--- src/rtl/nios_system_switches_debounce_ctrl.sv ---
// Avalon-MM switch/button input port: per-bit 2-flop synchroniser, counter debounce,
// sticky edge capture with W1C, and a maskable registered level interrupt.
module nios_system_switches_debounce_ctrl #(
    parameter int WIDTH       = 8,
    parameter int LIMIT_W     = 20,
    parameter int DEB_DEFAULT = 500000,
    parameter int EDGE_TYPE   = 0
) (
    input  logic             clk,
    input  logic             reset_n,
    input  logic [1:0]       address,
    input  logic             chipselect,
    input  logic             write_n,
    input  logic [31:0]      writedata,
    input  logic [WIDTH-1:0] in_port,
    output logic [31:0]      readdata,
    output logic             irq
);

    logic [WIDTH-1:0]   sync1_q, sync1_d;
    logic [WIDTH-1:0]   sync2_q, sync2_d;
    logic [WIDTH-1:0]   stable_q, stable_d;
    logic [WIDTH-1:0]   mask_q, mask_d;
    logic [WIDTH-1:0]   edge_q, edge_d;
    logic [LIMIT_W-1:0] limit_q, limit_d;
    logic [LIMIT_W-1:0] cnt_q [WIDTH];
    logic [LIMIT_W-1:0] cnt_d [WIDTH];
    logic [31:0]        readdata_q, readdata_d;
    logic               irq_q, irq_d;

    logic               wr_en;
    logic [LIMIT_W-1:0] limit_m1;
    logic [WIDTH-1:0]   rise, fall, edge_set, edge_clr;
    logic               unused_wdata;

    assign wr_en        = chipselect & ~write_n;
    assign unused_wdata = ^writedata;
    // A LIMIT of 0 debounces like 1; the >= compare lets a lowered limit fire at once.
    assign limit_m1     = (limit_q == '0) ? '0 : limit_q - LIMIT_W'(1);

    always_comb begin
        sync1_d  = in_port;
        sync2_d  = sync1_q;
        stable_d = stable_q;
        for (int i = 0; i < WIDTH; i++) begin
            cnt_d[i] = '0;
            if (sync2_q[i] != stable_q[i]) begin
                if (cnt_q[i] >= limit_m1) begin
                    stable_d[i] = sync2_q[i];
                end else begin
                    cnt_d[i] = cnt_q[i] + LIMIT_W'(1);
                end
            end
        end

        rise = stable_d & ~stable_q;
        fall = ~stable_d & stable_q;
        if (EDGE_TYPE == 1) begin
            edge_set = rise;
        end else if (EDGE_TYPE == 2) begin
            edge_set = fall;
        end else begin
            edge_set = rise | fall;
        end

        edge_clr = (wr_en && address == 2'd2) ? writedata[WIDTH-1:0] : '0;
        edge_d   = (edge_q & ~edge_clr) | edge_set;
        mask_d   = (wr_en && address == 2'd1) ? writedata[WIDTH-1:0] : mask_q;
        limit_d  = (wr_en && address == 2'd3) ? writedata[LIMIT_W-1:0] : limit_q;
        irq_d    = |(edge_q & mask_q);

        case (address)
            2'd0:    readdata_d = 32'(stable_q);
            2'd1:    readdata_d = 32'(mask_q);
            2'd2:    readdata_d = 32'(edge_q);
            default: readdata_d = 32'(limit_q);
        endcase
    end

    always_ff @(posedge clk or negedge reset_n) begin
        if (!reset_n) begin
            sync1_q    <= '0;
            sync2_q    <= '0;
            stable_q   <= '0;
            mask_q     <= '0;
            edge_q     <= '0;
            limit_q    <= LIMIT_W'(DEB_DEFAULT);
            readdata_q <= '0;
            irq_q      <= 1'b0;
            for (int i = 0; i < WIDTH; i++) begin
                cnt_q[i] <= '0;
            end
        end else begin
            sync1_q    <= sync1_d;
            sync2_q    <= sync2_d;
            stable_q   <= stable_d;
            mask_q     <= mask_d;
            edge_q     <= edge_d;
            limit_q    <= limit_d;
            readdata_q <= readdata_d;
            irq_q      <= irq_d;
            for (int i = 0; i < WIDTH; i++) begin
                cnt_q[i] <= cnt_d[i];
            end
        end
    end

    assign readdata = readdata_q;
    assign irq      = irq_q;

endmodule

--- config.mk ---
export PLATFORM = ihp-sg13g2
export DESIGN_NAME = nios_system_switches_debounce_ctrl
export DESIGN_NICKNAME = d
export VERILOG_FILES = /design/src/rtl/nios_system_switches_debounce_ctrl.sv
export SDC_FILE = /design/constraint.sdc
export NUM_CORES = 1
export LEC_CHECK = 0
export ABC_AREA = 1
export BUFFER_PORTS_ARGS = -buffer_cell sg13g2_buf_2
export CORE_UTILIZATION = 39
export DETAILED_ROUTE_END_ITERATION = 16
export PLACE_DENSITY = 0.65
export SETUP_SLACK_MARGIN = 0.02
export SLEW_MARGIN = 30
export SYNTH_ARGS = -nofsm -noshare
export SYNTH_HDL_FRONTEND = slang
export SYNTH_SLANG_ARGS = --single-unit
--- constraint.sdc ---
create_clock -name clk -period 2.37 [get_ports clk]
set_clock_uncertainty 0.2 [all_clocks]
set_input_delay 0.1185 -clock clk [delete_from_list [all_inputs] [get_ports clk]]
set_output_delay 0.1185 -clock clk [all_outputs]
set_load 0.05 [all_outputs]
# Word-level counts from Yosys, hierarchy flattened
# Cells that the tools add are included.
[word_totals]
ff_bits = 253
[classes]
add_sub_neg = 9
order_cmp = 8
n_eq_ne = 11
mux = 35
bitwise = 11
n_reduce_logical = 6
[op_table]
columns = ["cell", "count"]
rows = [
  ["$mux 20", 17],
  ["$add 20x1->20 const B", 8],
  ["$ge 20x20->1", 8],
  ["$pmux 20 s3", 1],
  ["$and 8x8->8", 4],
  ["$not 8->8", 3],
  ["$logic_not 20->1", 1],
  ["$sub 20x1->20 const B", 1],
  ["$mux 1", 16],
  ["$or 8x8->8", 2],
  ["$mux 8", 1],
  ["$ne 1x1->1", 8],
  ["$reduce_or 8->1", 1],
  ["$eq 2x2->1 const B", 2],
  ["$logic_and 1x1->1", 3],
  ["$eq 2x1->1 const B", 1],
  ["$logic_not 2->1", 1],
  ["$and 1x1->1", 1],
  ["$not 1->1", 1],
]

# Depth between registers and ports, before layout
# Gate-level depths: netlist of the first run.
[logic_depth]
word_depth = 9
depth_mapped = 27

# Least setup slack after synthesis of the first run
# Ideal clock, no wire load.
[synth_path]
path_kind = "register to register"
start = "reg limit_q[1]"
end = "reg cnt_q[8] (netlist bit)"
arrival_time_ns = 1.873
required_time_ns = 2.048
path_slack_ns = 0.175
stages_incl_launch_ff = 17
n_path_buf = 3
synth_period_minus_slack_ns = 2.195
cell_sequence = "dfrbpq_1 nor2_2 nand3_1 buf_2 nor2_2 nand4_1 nor2_2 nand2_1 xnor2_1 nand2_1 buf_2 a22oi_1 inv_1 a221oi_1 nand3_1 buf_4 nor2_1"
[synth_rtl]
columns = ["element", "line", "source"]
rows = [
  ["start, declared", "25", "logic [LIMIT_W-1:0] limit_q, limit_d;"],
  ["start signal, assigned", "87", "limit_q <= LIMIT_W'(DEB_DEFAULT);"],
  ["start signal, assigned", "99", "limit_q <= limit_d;"],
  ["end signal, assigned by index", "103", "cnt_q[i] <= cnt_d[i];"],
  ["end, declared", "26", "logic [LIMIT_W-1:0] cnt_q [WIDTH];"],
]

==> qor.csv, run 1 <==
metric;value;unit
status;complete, but fails checks;
failing checks;setup timing;
worst slew pin tran;379;ps
Core Area;61200;µm²
Initial DRT Pass Iterations;5;
Top-Level Pins;79;
CP required;2350;ps
pwr dens;356;nW/µm²
Metal3 routed WL;20500;µm
Switching Fraction;0.213;
Hold Fails Final Rpt;0;
global-route wire length before repair;77000;µm
FF+latch area;11800;µm²
n_taps;0;
setup TNS;-16990;ps
largest net degree at the start of global routing;9;
DRC viols;0;
Antenna Violating Nets Remaining;0;
reg2reg path depth;19;
Worst setup startpoint;limit_q[0]$_DFFE_PN0P_;
sequential power share;0.505;
Syn Area/Cell;14.9;µm²
Initial Util;0.398;
CP startpoint kind;register;
CP Capture Type;register;
share of cells above drive strength 1;0.311;
Crit. path cell count;19;
Yosys Warn Count;1;
Core Util, Final;0.530;
initial antenna violation count;0;
CP cell instances;nor2_2 -> nand3_1 -> nor2_2 -> buf_8 -> nand4_1 -> buf_2 -> nor2_2 -> nand2b_2 -> o21ai_1 -> nand2_2 -> buf_8 -> buf_8 -> nor2_2 -> nor2_2 -> a221oi_1 -> nand3_1 -> buf_8 -> buf_16 -> nor2_2;
synthesized instance count;1639;
WS Path Type;reg2reg;
RR Startpoint;limit_q[0]$_DFFE_PN0P_;
later-pin clock latency in the skew report;300;ps
pins over their slew limit;0;
Fmax;395;MHz
Buffers on Ports;54;
Metal4 WL post-DR;1560;µm
Slew headroom;0.849;
area occupied by multi-input gates;12300;µm²
Buf/Inv on CP;6;
LEAKAGE;2050;nW
Tcrit/Tclk final;1.07;
Synth Register Bits;241;
worst setup path end;cnt_q[6]$_DFF_PN0_;
All-Layer GR Usage;0.0789;
maximum vdd ir drop;12700;µV
Final HPWL DP;37400;µm
nets;2116;
Comb power frac;0.190;
Clock Sinks;241;
H-Tree Depth;3;
Clk network pwr share;0.305;
Main synth FF type;dfrbpq_1;
RSZ-0062 raised after global routing;true;
min Tclk post-route;2530;ps
Min Hold Slack;91.6;ps
crit-path max cell delay;220;ps
Top delay family on crit path;simple AND/OR/NAND/NOR gates;
vias;11700;
num rows;65;
hold crit path type;in2reg;
Critical-path top delay cell;a221oi_1;
pins over their fanout limit;0;
Placer Congestion;0.451;
full die area;81100;µm²
internal power component;9.07;mW
placed cell count;1920;
WL Metal2;28400;µm
Reg clk slew, reported paths;30;ps
Psw;2.46;mW
MaxCap Viol Count;0;
setup slack, reg-to-reg;-160;ps
sequential share of the synthesized area;0.485;
post-synthesis cell area;24300;µm²
final setup violation count;172;
synthesis-to-layout area growth;33.2;%
Via density;5.66;
commonest non-fill, non-tap cell in the layout;dfrbpq_1;
ant diodes;0;
r2r endpoint;cnt_q[6]$_DFF_PN0_;
Crit Path Max Fanout;8;
most frequent cells in the layout;dfrbpq_1, buf_1, nor2_2;
Routed WL;50500;µm
most frequent CP cell;nor2_2;
CTS root buf;buf_8;
die height;285;µm
CTS buffer count;40;
Worst EP arrival;2510;ps
layout filler cell count;3314;
post-synth cell types;35;
final worst setup slack;-161;ps
Power Total;11.5;mW
grt total ovfl;0;
CTS tree;done;
Routed WL per cell;24.4;µm
vias in the first global route;11600;
Die Width;285;µm
number of DRC markers in iteration 0;560;
Max Buffers Root-to-Sink;3;
non-filler cells, final;2071;
-- flip-flops by register name (all words and copies together) (netlist names) --
signal and cells:
cnt_q 160, limit_q 20, readdata 20, edge_q 8, mask_q 8, stable_q 8, sync1_q 8, sync2_q 8
irq 1
-- area by class of cell --
class / count / area share
Clock buffer: 42 / 0.0527
Timing Repair Buffer: 437 / 0.175
Tie cell: 12 / 0.00269
Multi-Input combinational cell: 1193 / 0.380
Clock inverter: 1 / 0.000168
Sequential cell: 241 / 0.364
Inverter: 145 / 0.0255
-- Yosys cell counts (20+ instances only) --
cell type | number | share of area
a22oi_1 | 66 | 0.029
nor2_1 | 279 | 0.083
inv_1 | 142 | 0.032
a21oi_1 | 34 | 0.013
nand2b_1 | 50 | 0.019
nor2_2 | 27 | 0.012
dfrbpq_1 | 241 | 0.48
xor2_1 | 22 | 0.013
xnor2_1 | 128 | 0.076
nor2b_1 | 22 | 0.0082
o21ai_1 | 86 | 0.032
nand2_2 | 27 | 0.012
nand2_1 | 319 | 0.095
buf_4 | 20 | 0.012
nand3_1 | 46 | 0.017
buf_1 | 22 | 0.0066
-- stage by stage --
stage	area [µm²]	worst slack [ps]
6_report	32400	-161
4_1_cts	31000	-67.7
3_5_place_dp	27100	-195
5_1_grt	32400	-246
3_3_place_gp	27100	-150
2_1_floorplan	24400	175
-- how the worst min path moves through the flow --
stage,startpoint,end,slack [ps],cells past startpoint
2_1_floorplan,in_port[0],sync1_q[0]$_DFF_PN0_,-50,0
3_3_place_gp,sync1_q[7]$_DFF_PN0_,sync2_q[7]$_DFF_PN0_,-10,0
3_5_place_dp,sync1_q[6]$_DFF_PN0_,sync2_q[6]$_DFF_PN0_,-20,0
4_1_cts,in_port[3],sync1_q[3]$_DFF_PN0_,60,2
5_1_grt,in_port[7],sync1_q[7]$_DFF_PN0_,50,2
6_report,in_port[7],sync1_q[7]$_DFF_PN0_,90,2
-- metal layers --
layer | GRT usage | vias up | share of wire
Metal5 | 0 | - | 0.00024
Metal2 | 0.204 | 5178 | 0.56
Metal4 | 0.000476 | 3 | 0.031
Metal1 | - | 6276 | -
Metal3 | 0.120 | 269 | 0.41
-- logic make-up (layout without fill, tap and decap cells) --
kind of cell | count (synthesis) | in the layout | synth area share
AOI/OAI and AO/OA | 195 | 195 | 0.0793
xor gates and xnor gates | 150 | 150 | 0.0894
buffers and inverters | 204 | 625 | 0.0600
DFF | 241 | 241 | 0.485
muxes | 3 | 3 | 0.00224
other | 1 | 12 | 0.000298
and+or+nand+nor | 845 | 845 | 0.284
-- power groups by stage --
stage | clock network, mW | registers (mW) | logic (mW)
after detailed placement | 0 | 5.86 | 1.65
final | 3.52 | 5.83 | 2.19
after global routing | 3.69 | 5.84 | 2.37
after CTS | 3.55 | 5.82 | 1.95
after floorplan | 0 | 5.94 | 0.763
after global placement | 0 | 5.86 | 1.62
-- repair_timing --
item,4_1_cts,5_1_grt
setup buffers,36,37
resized for setup,229,224
hold buffers,42,0
endpoints found under the hold margin,60,0
setup endpoints to repair,174,176
pin swaps,38,51
Power figures use the tool's default switching activity.
==> inputs of run 2 (changes only) <==
--- a/config.mk
+++ b/config.mk
@@ -7,10 +7,11 @@
 export LEC_CHECK = 0
 export ABC_AREA = 1
 export BUFFER_PORTS_ARGS = -buffer_cell sg13g2_buf_2
+export CELL_PAD_IN_SITES_DETAIL_PLACEMENT = 1
+export CELL_PAD_IN_SITES_GLOBAL_PLACEMENT = 2
 export CORE_UTILIZATION = 39
 export DETAILED_ROUTE_END_ITERATION = 16
-export PLACE_DENSITY = 0.65
-export SETUP_SLACK_MARGIN = 0.02
+export PLACE_DENSITY = 0.89
 export SLEW_MARGIN = 30
 export SYNTH_ARGS = -nofsm -noshare
 export SYNTH_HDL_FRONTEND = slang
==> qor.csv, run 2 (synthesis results as in run 1) <==
metric;value;unit
status;complete, but fails checks;
failing checks;hold timing, setup timing;
r2r endpoint;cnt_q[29]$_DFF_PN0_;
share of cells above drive strength 1;0.283;
setup TNS;-26480;ps
Reg clk slew, reported paths;30;ps
maximum vdd ir drop;8600;µV
Core Area;61200;µm²
H-Tree Depth;3;
Tcrit/Tclk final;1.09;
most frequent CP cell;buf_8;
Largest register FFs;160;
crit-path max cell delay;180;ps
number of DRC markers in iteration 0;688;
min Tclk post-route;2580;ps
nets;2136;
Clock Sinks;241;
Buffers on Ports;54;
largest net degree at the start of global routing;9;
CP required;2340;ps
Min Hold Slack;-10.1;ps
pins over their fanout limit;0;
RR Startpoint;limit_q[7]$_DFFE_PN0P_;
Top reg by flops;cnt_q;
Final HPWL DP;43700;µm
Hold EP;sync2_q[1]$_DFF_PN0_;
WS Path Type;reg2reg;
reg2reg path depth;21;
All-Layer GR Usage;0.0940;
final worst setup slack;-213;ps
full die area;81100;µm²
ant diodes;0;
hold crit path type;reg2reg;
Die Width;285;µm
pins over their slew limit;0;
Via density;5.87;
Max Buffers Root-to-Sink;3;
Antenna Violating Nets Remaining;0;
Metal4 WL post-DR;2410;µm
later-pin clock latency in the skew report;300;ps
initial antenna violation count;0;
vias;12300;
MaxCap Viol Count;0;
vias in the first global route;12500;
CTS root buf;buf_8;
Critical-path top delay cell;dfrbpq_1;
Initial DRT Pass Iterations;4;
final setup violation count;176;
Core Util, Final;0.526;
CTS buffer count;40;
LEAKAGE;1830;nW
grt total ovfl;0;
Placer Congestion;0.445;
Power Total;11.5;mW
hold wc startpoint;sync1_q[1]$_DFF_PN0_;
Routed WL per cell;28.8;µm
Buf/Inv on CP;8;
most frequent cells in the layout;dfrbpq_1, buf_1, nand2_1;
global-route wire length before repair;89800;µm
CP cell instances;inv_1 -> nand3_1 -> nor2_2 -> buf_8 -> nand4_1 -> buf_1 -> nor2_2 -> xnor2_1 -> nand2_2 -> buf_2 -> buf_8 -> a22oi_1 -> buf_1 -> o21ai_1 -> nand2b_1 -> nand2_2 -> nand2_2 -> nand3_1 -> buf_8 -> buf_8 -> nor2_2;
Metal3 routed WL;22900;µm
pwr dens;359;nW/µm²
Crit Path Max Fanout;8;
synthesis-to-layout area growth;32.2;%
DRC viols;0;
Fmax;387;MHz
Worst EP arrival;2550;ps
RSZ-0062 raised after global routing;true;
CP Capture Type;register;
Slew headroom;0.845;
Routed WL;60300;µm
worst hold stages;0;
CP startpoint kind;register;
n_taps;0;
commonest non-fill, non-tap cell in the layout;dfrbpq_1;
die height;285;µm
Hold Fails Final Rpt;1;
Top-Level Pins;79;
CTS tree;done;
setup slack, reg-to-reg;-210;ps
WL Metal2;35000;µm
layout filler cell count;4102;
worst slew pin tran;388;ps
Top delay family on crit path;buffers and inverters;
num rows;65;
Initial Util;0.398;
==> run 2: cell count changes in the layout (fill, tap and decap cells not counted), moves of 13 or more <==
cell / previous run / this run
buf_2: 90 / 103
nand2_1: 185 / 224
nor2_2: 187 / 172
buf_1: 210 / 232
nor2_1: 119 / 134
nand2_2: 161 / 122
==> run 2: metal layers <==
layer,global-route usage,share of wire,vias to the layer above
Metal5,0,0,-
Metal4,0.00227,0.040,0
Metal3,0.133,0.38,308
Metal2,0.253,0.58,5638
Metal1,-,-,6321
==> run 2: timing repair <==
action / 4_1_cts / 5_1_grt
hold buffers: 39 / 0
setup buffers: 40 / 32
pin swaps: 32 / 40
endpoints found under the hold margin: 55 / 0
resized for setup: 222 / 168
endpoints found under the setup margin: 176 / 176
==> run 2: how the worst max path moves through the flow <==
stage,start,end,slack [ps],depth (start not counted)
final,limit_q[7]$_DFFE_PN0P_,cnt_q[29]$_DFF_PN0_,-210,21
after global routing,limit_q[7]$_DFFE_PN0P_,cnt_q[29]$_DFF_PN0_,-400,21
after CTS,limit_q[5]$_DFFE_PN1P_,cnt_q[19]$_DFF_PN0_,-90,29
after detailed placement,limit_q[8]$_DFFE_PN1P_,cnt_q[147]$_DFF_PN0_,-330,22
after global placement,limit_q[8]$_DFFE_PN1P_,cnt_q[142]$_DFF_PN0_,-300,22
after floorplan,limit_q[1]$_DFFE_PN0P_,cnt_q[8]$_DFF_PN0_,180,16
==> run 2: area by class of cell <==
type / count / area, µm² / share of cell area
Inverter: 145 / 842 / 0.0262
Timing Repair Buffer: 457 / 5590 / 0.174
Tie cell: 12 / 87.1 / 0.00271
Sequential cell: 241 / 11800 / 0.367
Clock inverter: 1 / 5.44 / 0.000169
Multi-Input combinational cell: 1193 / 12100 / 0.377
Clock buffer: 42 / 1710 / 0.0531
==> run 2: where the power goes <==
group	internal, mW	switching [mW]
clock network	2.30	1.26
logic	0.951	1.21
registers	5.75	0.0842
==> run 2: through the flow <==
| stage | hold WS (ps) | setup slack (ps) | cell area, µm² | cells |
|---|---|---|---|---|
| 3_3_place_gp | -14.2 | -296 | 27400 | 1950 |
| 4_1_cts | 0.857 | -92.5 | 31200 | 2064 |
| 6_report | -10.1 | -213 | 32200 | 2091 |
| 5_1_grt | 0.430 | -398 | 32200 | 2091 |
| 3_5_place_dp | -15.2 | -330 | 27400 | 1950 |
| 2_1_floorplan | -49.3 | 175 | 24400 | 1650 |
==> inputs of run 3 (changes only) <==
--- a/config.mk
+++ b/config.mk
@@ -10,8 +10,9 @@
 export CELL_PAD_IN_SITES_DETAIL_PLACEMENT = 1
 export CELL_PAD_IN_SITES_GLOBAL_PLACEMENT = 2
 export CORE_UTILIZATION = 39
+export CTS_CLUSTER_SIZE = 5
 export DETAILED_ROUTE_END_ITERATION = 16
-export PLACE_DENSITY = 0.89
+export PLACE_DENSITY = 0.83
 export SLEW_MARGIN = 30
 export SYNTH_ARGS = -nofsm -noshare
 export SYNTH_HDL_FRONTEND = slang
==> qor.csv, run 3 (synthesis results as in run 1) <==
metric;value;unit
r2r endpoint;cnt_q[98]$_DFF_PN0_;
Tcrit/Tclk final;1.05;
Power Total;13.2;mW
WS Path Type;reg2reg;
RR Startpoint;limit_q[3]$_DFFE_PN0P_;
Switching Fraction;0.212;
Worst EP arrival;2490;ps
hold crit path type;reg2reg;
Routed WL per cell;27.2;µm
grt total ovfl;0;
final worst setup slack;-114;ps
Psw;2.79;mW
Reg clk slew, reported paths;20;ps
share of cells above drive strength 1;0.278;
final setup violation count;169;
initial antenna violation count;0;
Hold Fails Final Rpt;1;
later-pin clock latency in the skew report;330;ps
Fmax;402;MHz
commonest non-fill, non-tap cell in the layout;buf_1;
layout filler cell count;4046;
Hold EP;sync2_q[3]$_DFF_PN0_;
DRC viols;0;
global-route wire length before repair;88000;µm
Die Width;285;µm
worst hold stages;0;
LEAKAGE;1780;nW
hold wc startpoint;sync1_q[3]$_DFF_PN0_;
sequential power share;0.444;
Final HPWL DP;42400;µm
non-filler cells, final;2134;
CP startpoint kind;register;
Initial Util;0.398;
placed cell count;1953;
n_taps;0;
nets;2173;
placed cell areas;27300;µm²
Placer Congestion;0.467;
CP required;2370;ps
Max Buffers Root-to-Sink;3;
Slew headroom;0.839;
Buffers on Ports;54;
CTS tree;done;
pwr dens;395;nW/µm²
CP Capture Type;register;
Comb power frac;0.159;
CTS buffer count;58;
MaxCap Viol Count;0;
H-Tree Depth;3;
final instance area;33400;µm²
Min Hold Slack;-4.90;ps
synthesis-to-layout area growth;37.2;%
internal power component;10.4;mW
vias;12100;
CTS root buf;buf_8;
number of DRC markers in iteration 0;550;
die height;285;µm
min Tclk post-route;2480;ps
full die area;81100;µm²
Clock Sinks;241;
reg2reg path depth;22;
Top reg by flops;cnt_q;
Via density;5.67;
Largest register FFs;160;
setup slack, reg-to-reg;-110;ps
pins over their slew limit;0;
All-Layer GR Usage;0.0916;
most frequent cells in the layout;buf_1, dfrbpq_1, nand2_1;
maximum vdd ir drop;7980;µV
setup TNS;-11030;ps
Core Area;61200;µm²
pins over their fanout limit;0;
vias in the first global route;12500;
Antenna Violating Nets Remaining;0;
worst slew pin tran;404;ps
largest net degree at the start of global routing;9;
Crit Path Max Fanout;7;
ant diodes;0;
num rows;65;
failing checks;hold timing, setup timing;
Clk network pwr share;0.398;
Routed WL;58200;µm
RSZ-0062 raised after global routing;true;
Post-Place Worst Slack;-253;ps
Top-Level Pins;79;
status;complete, but fails checks;
Initial DRT Pass Iterations;5;
==> run 3: cell count changes in the layout (fill, tap and decap cells not counted), sizes merged <==
cell	before	now
dlygate4sd3	39	40
buf	460	502
==> run 3: worst max-delay path by stage <==
stage                                       from                    to  slack, ps  cells past startpoint
after global placement    limit_q[2]$_DFFE_PN0P_  cnt_q[126]$_DFF_PN0_       -160                     22
final                     limit_q[3]$_DFFE_PN0P_   cnt_q[98]$_DFF_PN0_       -110                     22
after CTS                 limit_q[5]$_DFFE_PN1P_   cnt_q[91]$_DFF_PN0_        -90                     23
after floorplan           limit_q[1]$_DFFE_PN0P_    cnt_q[8]$_DFF_PN0_        180                     16
after global routing      limit_q[5]$_DFFE_PN1P_   cnt_q[10]$_DFF_PN0_       -310                     25
after detailed placement  limit_q[3]$_DFFE_PN0P_   cnt_q[87]$_DFF_PN0_       -250                     25
==> run 3: layer usage <==
layer / global-route usage / vias up / wire (µm) / share of wire
Metal1: - / 6419 / - / -
Metal2: 0.235 / 5483 / 33000 / 0.57
Metal3: 0.137 / 196 / 23500 / 0.40
Metal4: 0.00418 / 0 / 1580 / 0.027
Metal5: 0 / - / 0 / 0
==> run 3: critical path, stage by stage, from the launching register on <==
cell,delay (ps)
dfrbpq_2,190
nor2_2,70
nand3_1,90
buf_4,100
nor2_2,60
buf_2,90
nand4_1,80
buf_2,100
nor2_2,90
xnor2_1,120
nand2_2,90
buf_8,110
buf_16,80
nor2_2,70
buf_2,100
inv_2,20
a221oi_1,160
nand2_2,110
nand2_2,50
nand3_1,100
buf_8,140
buf_1,90
nor2_2,50
==> run 3: layout make-up <==
type                            instances  area, µm²  area share
Sequential cell                       241      11800       0.354
Clock inverter                          1       5.44    0.000163
Multi-Input combinational cell       1193      12100       0.362
Tie cell                               12       87.1     0.00261
Clock buffer                           66       2780      0.0831
Timing Repair Buffer                  476       5810       0.174
Inverter                              145        831      0.0249
==> run 3: timing repair <==
action	4_1_cts	5_1_grt
setup buffers	47	39
gates cloned	0	0
endpoints found under the setup margin	176	176
hold endpoints to repair	62	0
hold buffers	40	0
resized for setup	175	204
pin swaps	42	66
==> run 3: per-stage QoR <==
stage	hold WS [ps]	utilization
final	-4.90	0.546
after global routing	8.02	0.546
after CTS	3.83	0.525
after detailed placement	-15.2	0.446
after global placement	-15.3	0.446
after floorplan	-49.3	-
==> run 3: power groups by stage <==
stage          Sequential [mW]  Combinational, mW  Clock, mW
2_1_floorplan             5.94              0.763          0
3_3_place_gp              5.87               1.66          0
3_5_place_dp              5.87               1.71          0
4_1_cts                   5.84               1.95       5.26
5_1_grt                   5.86               2.29       5.43
6_report                  5.85               2.09       5.24
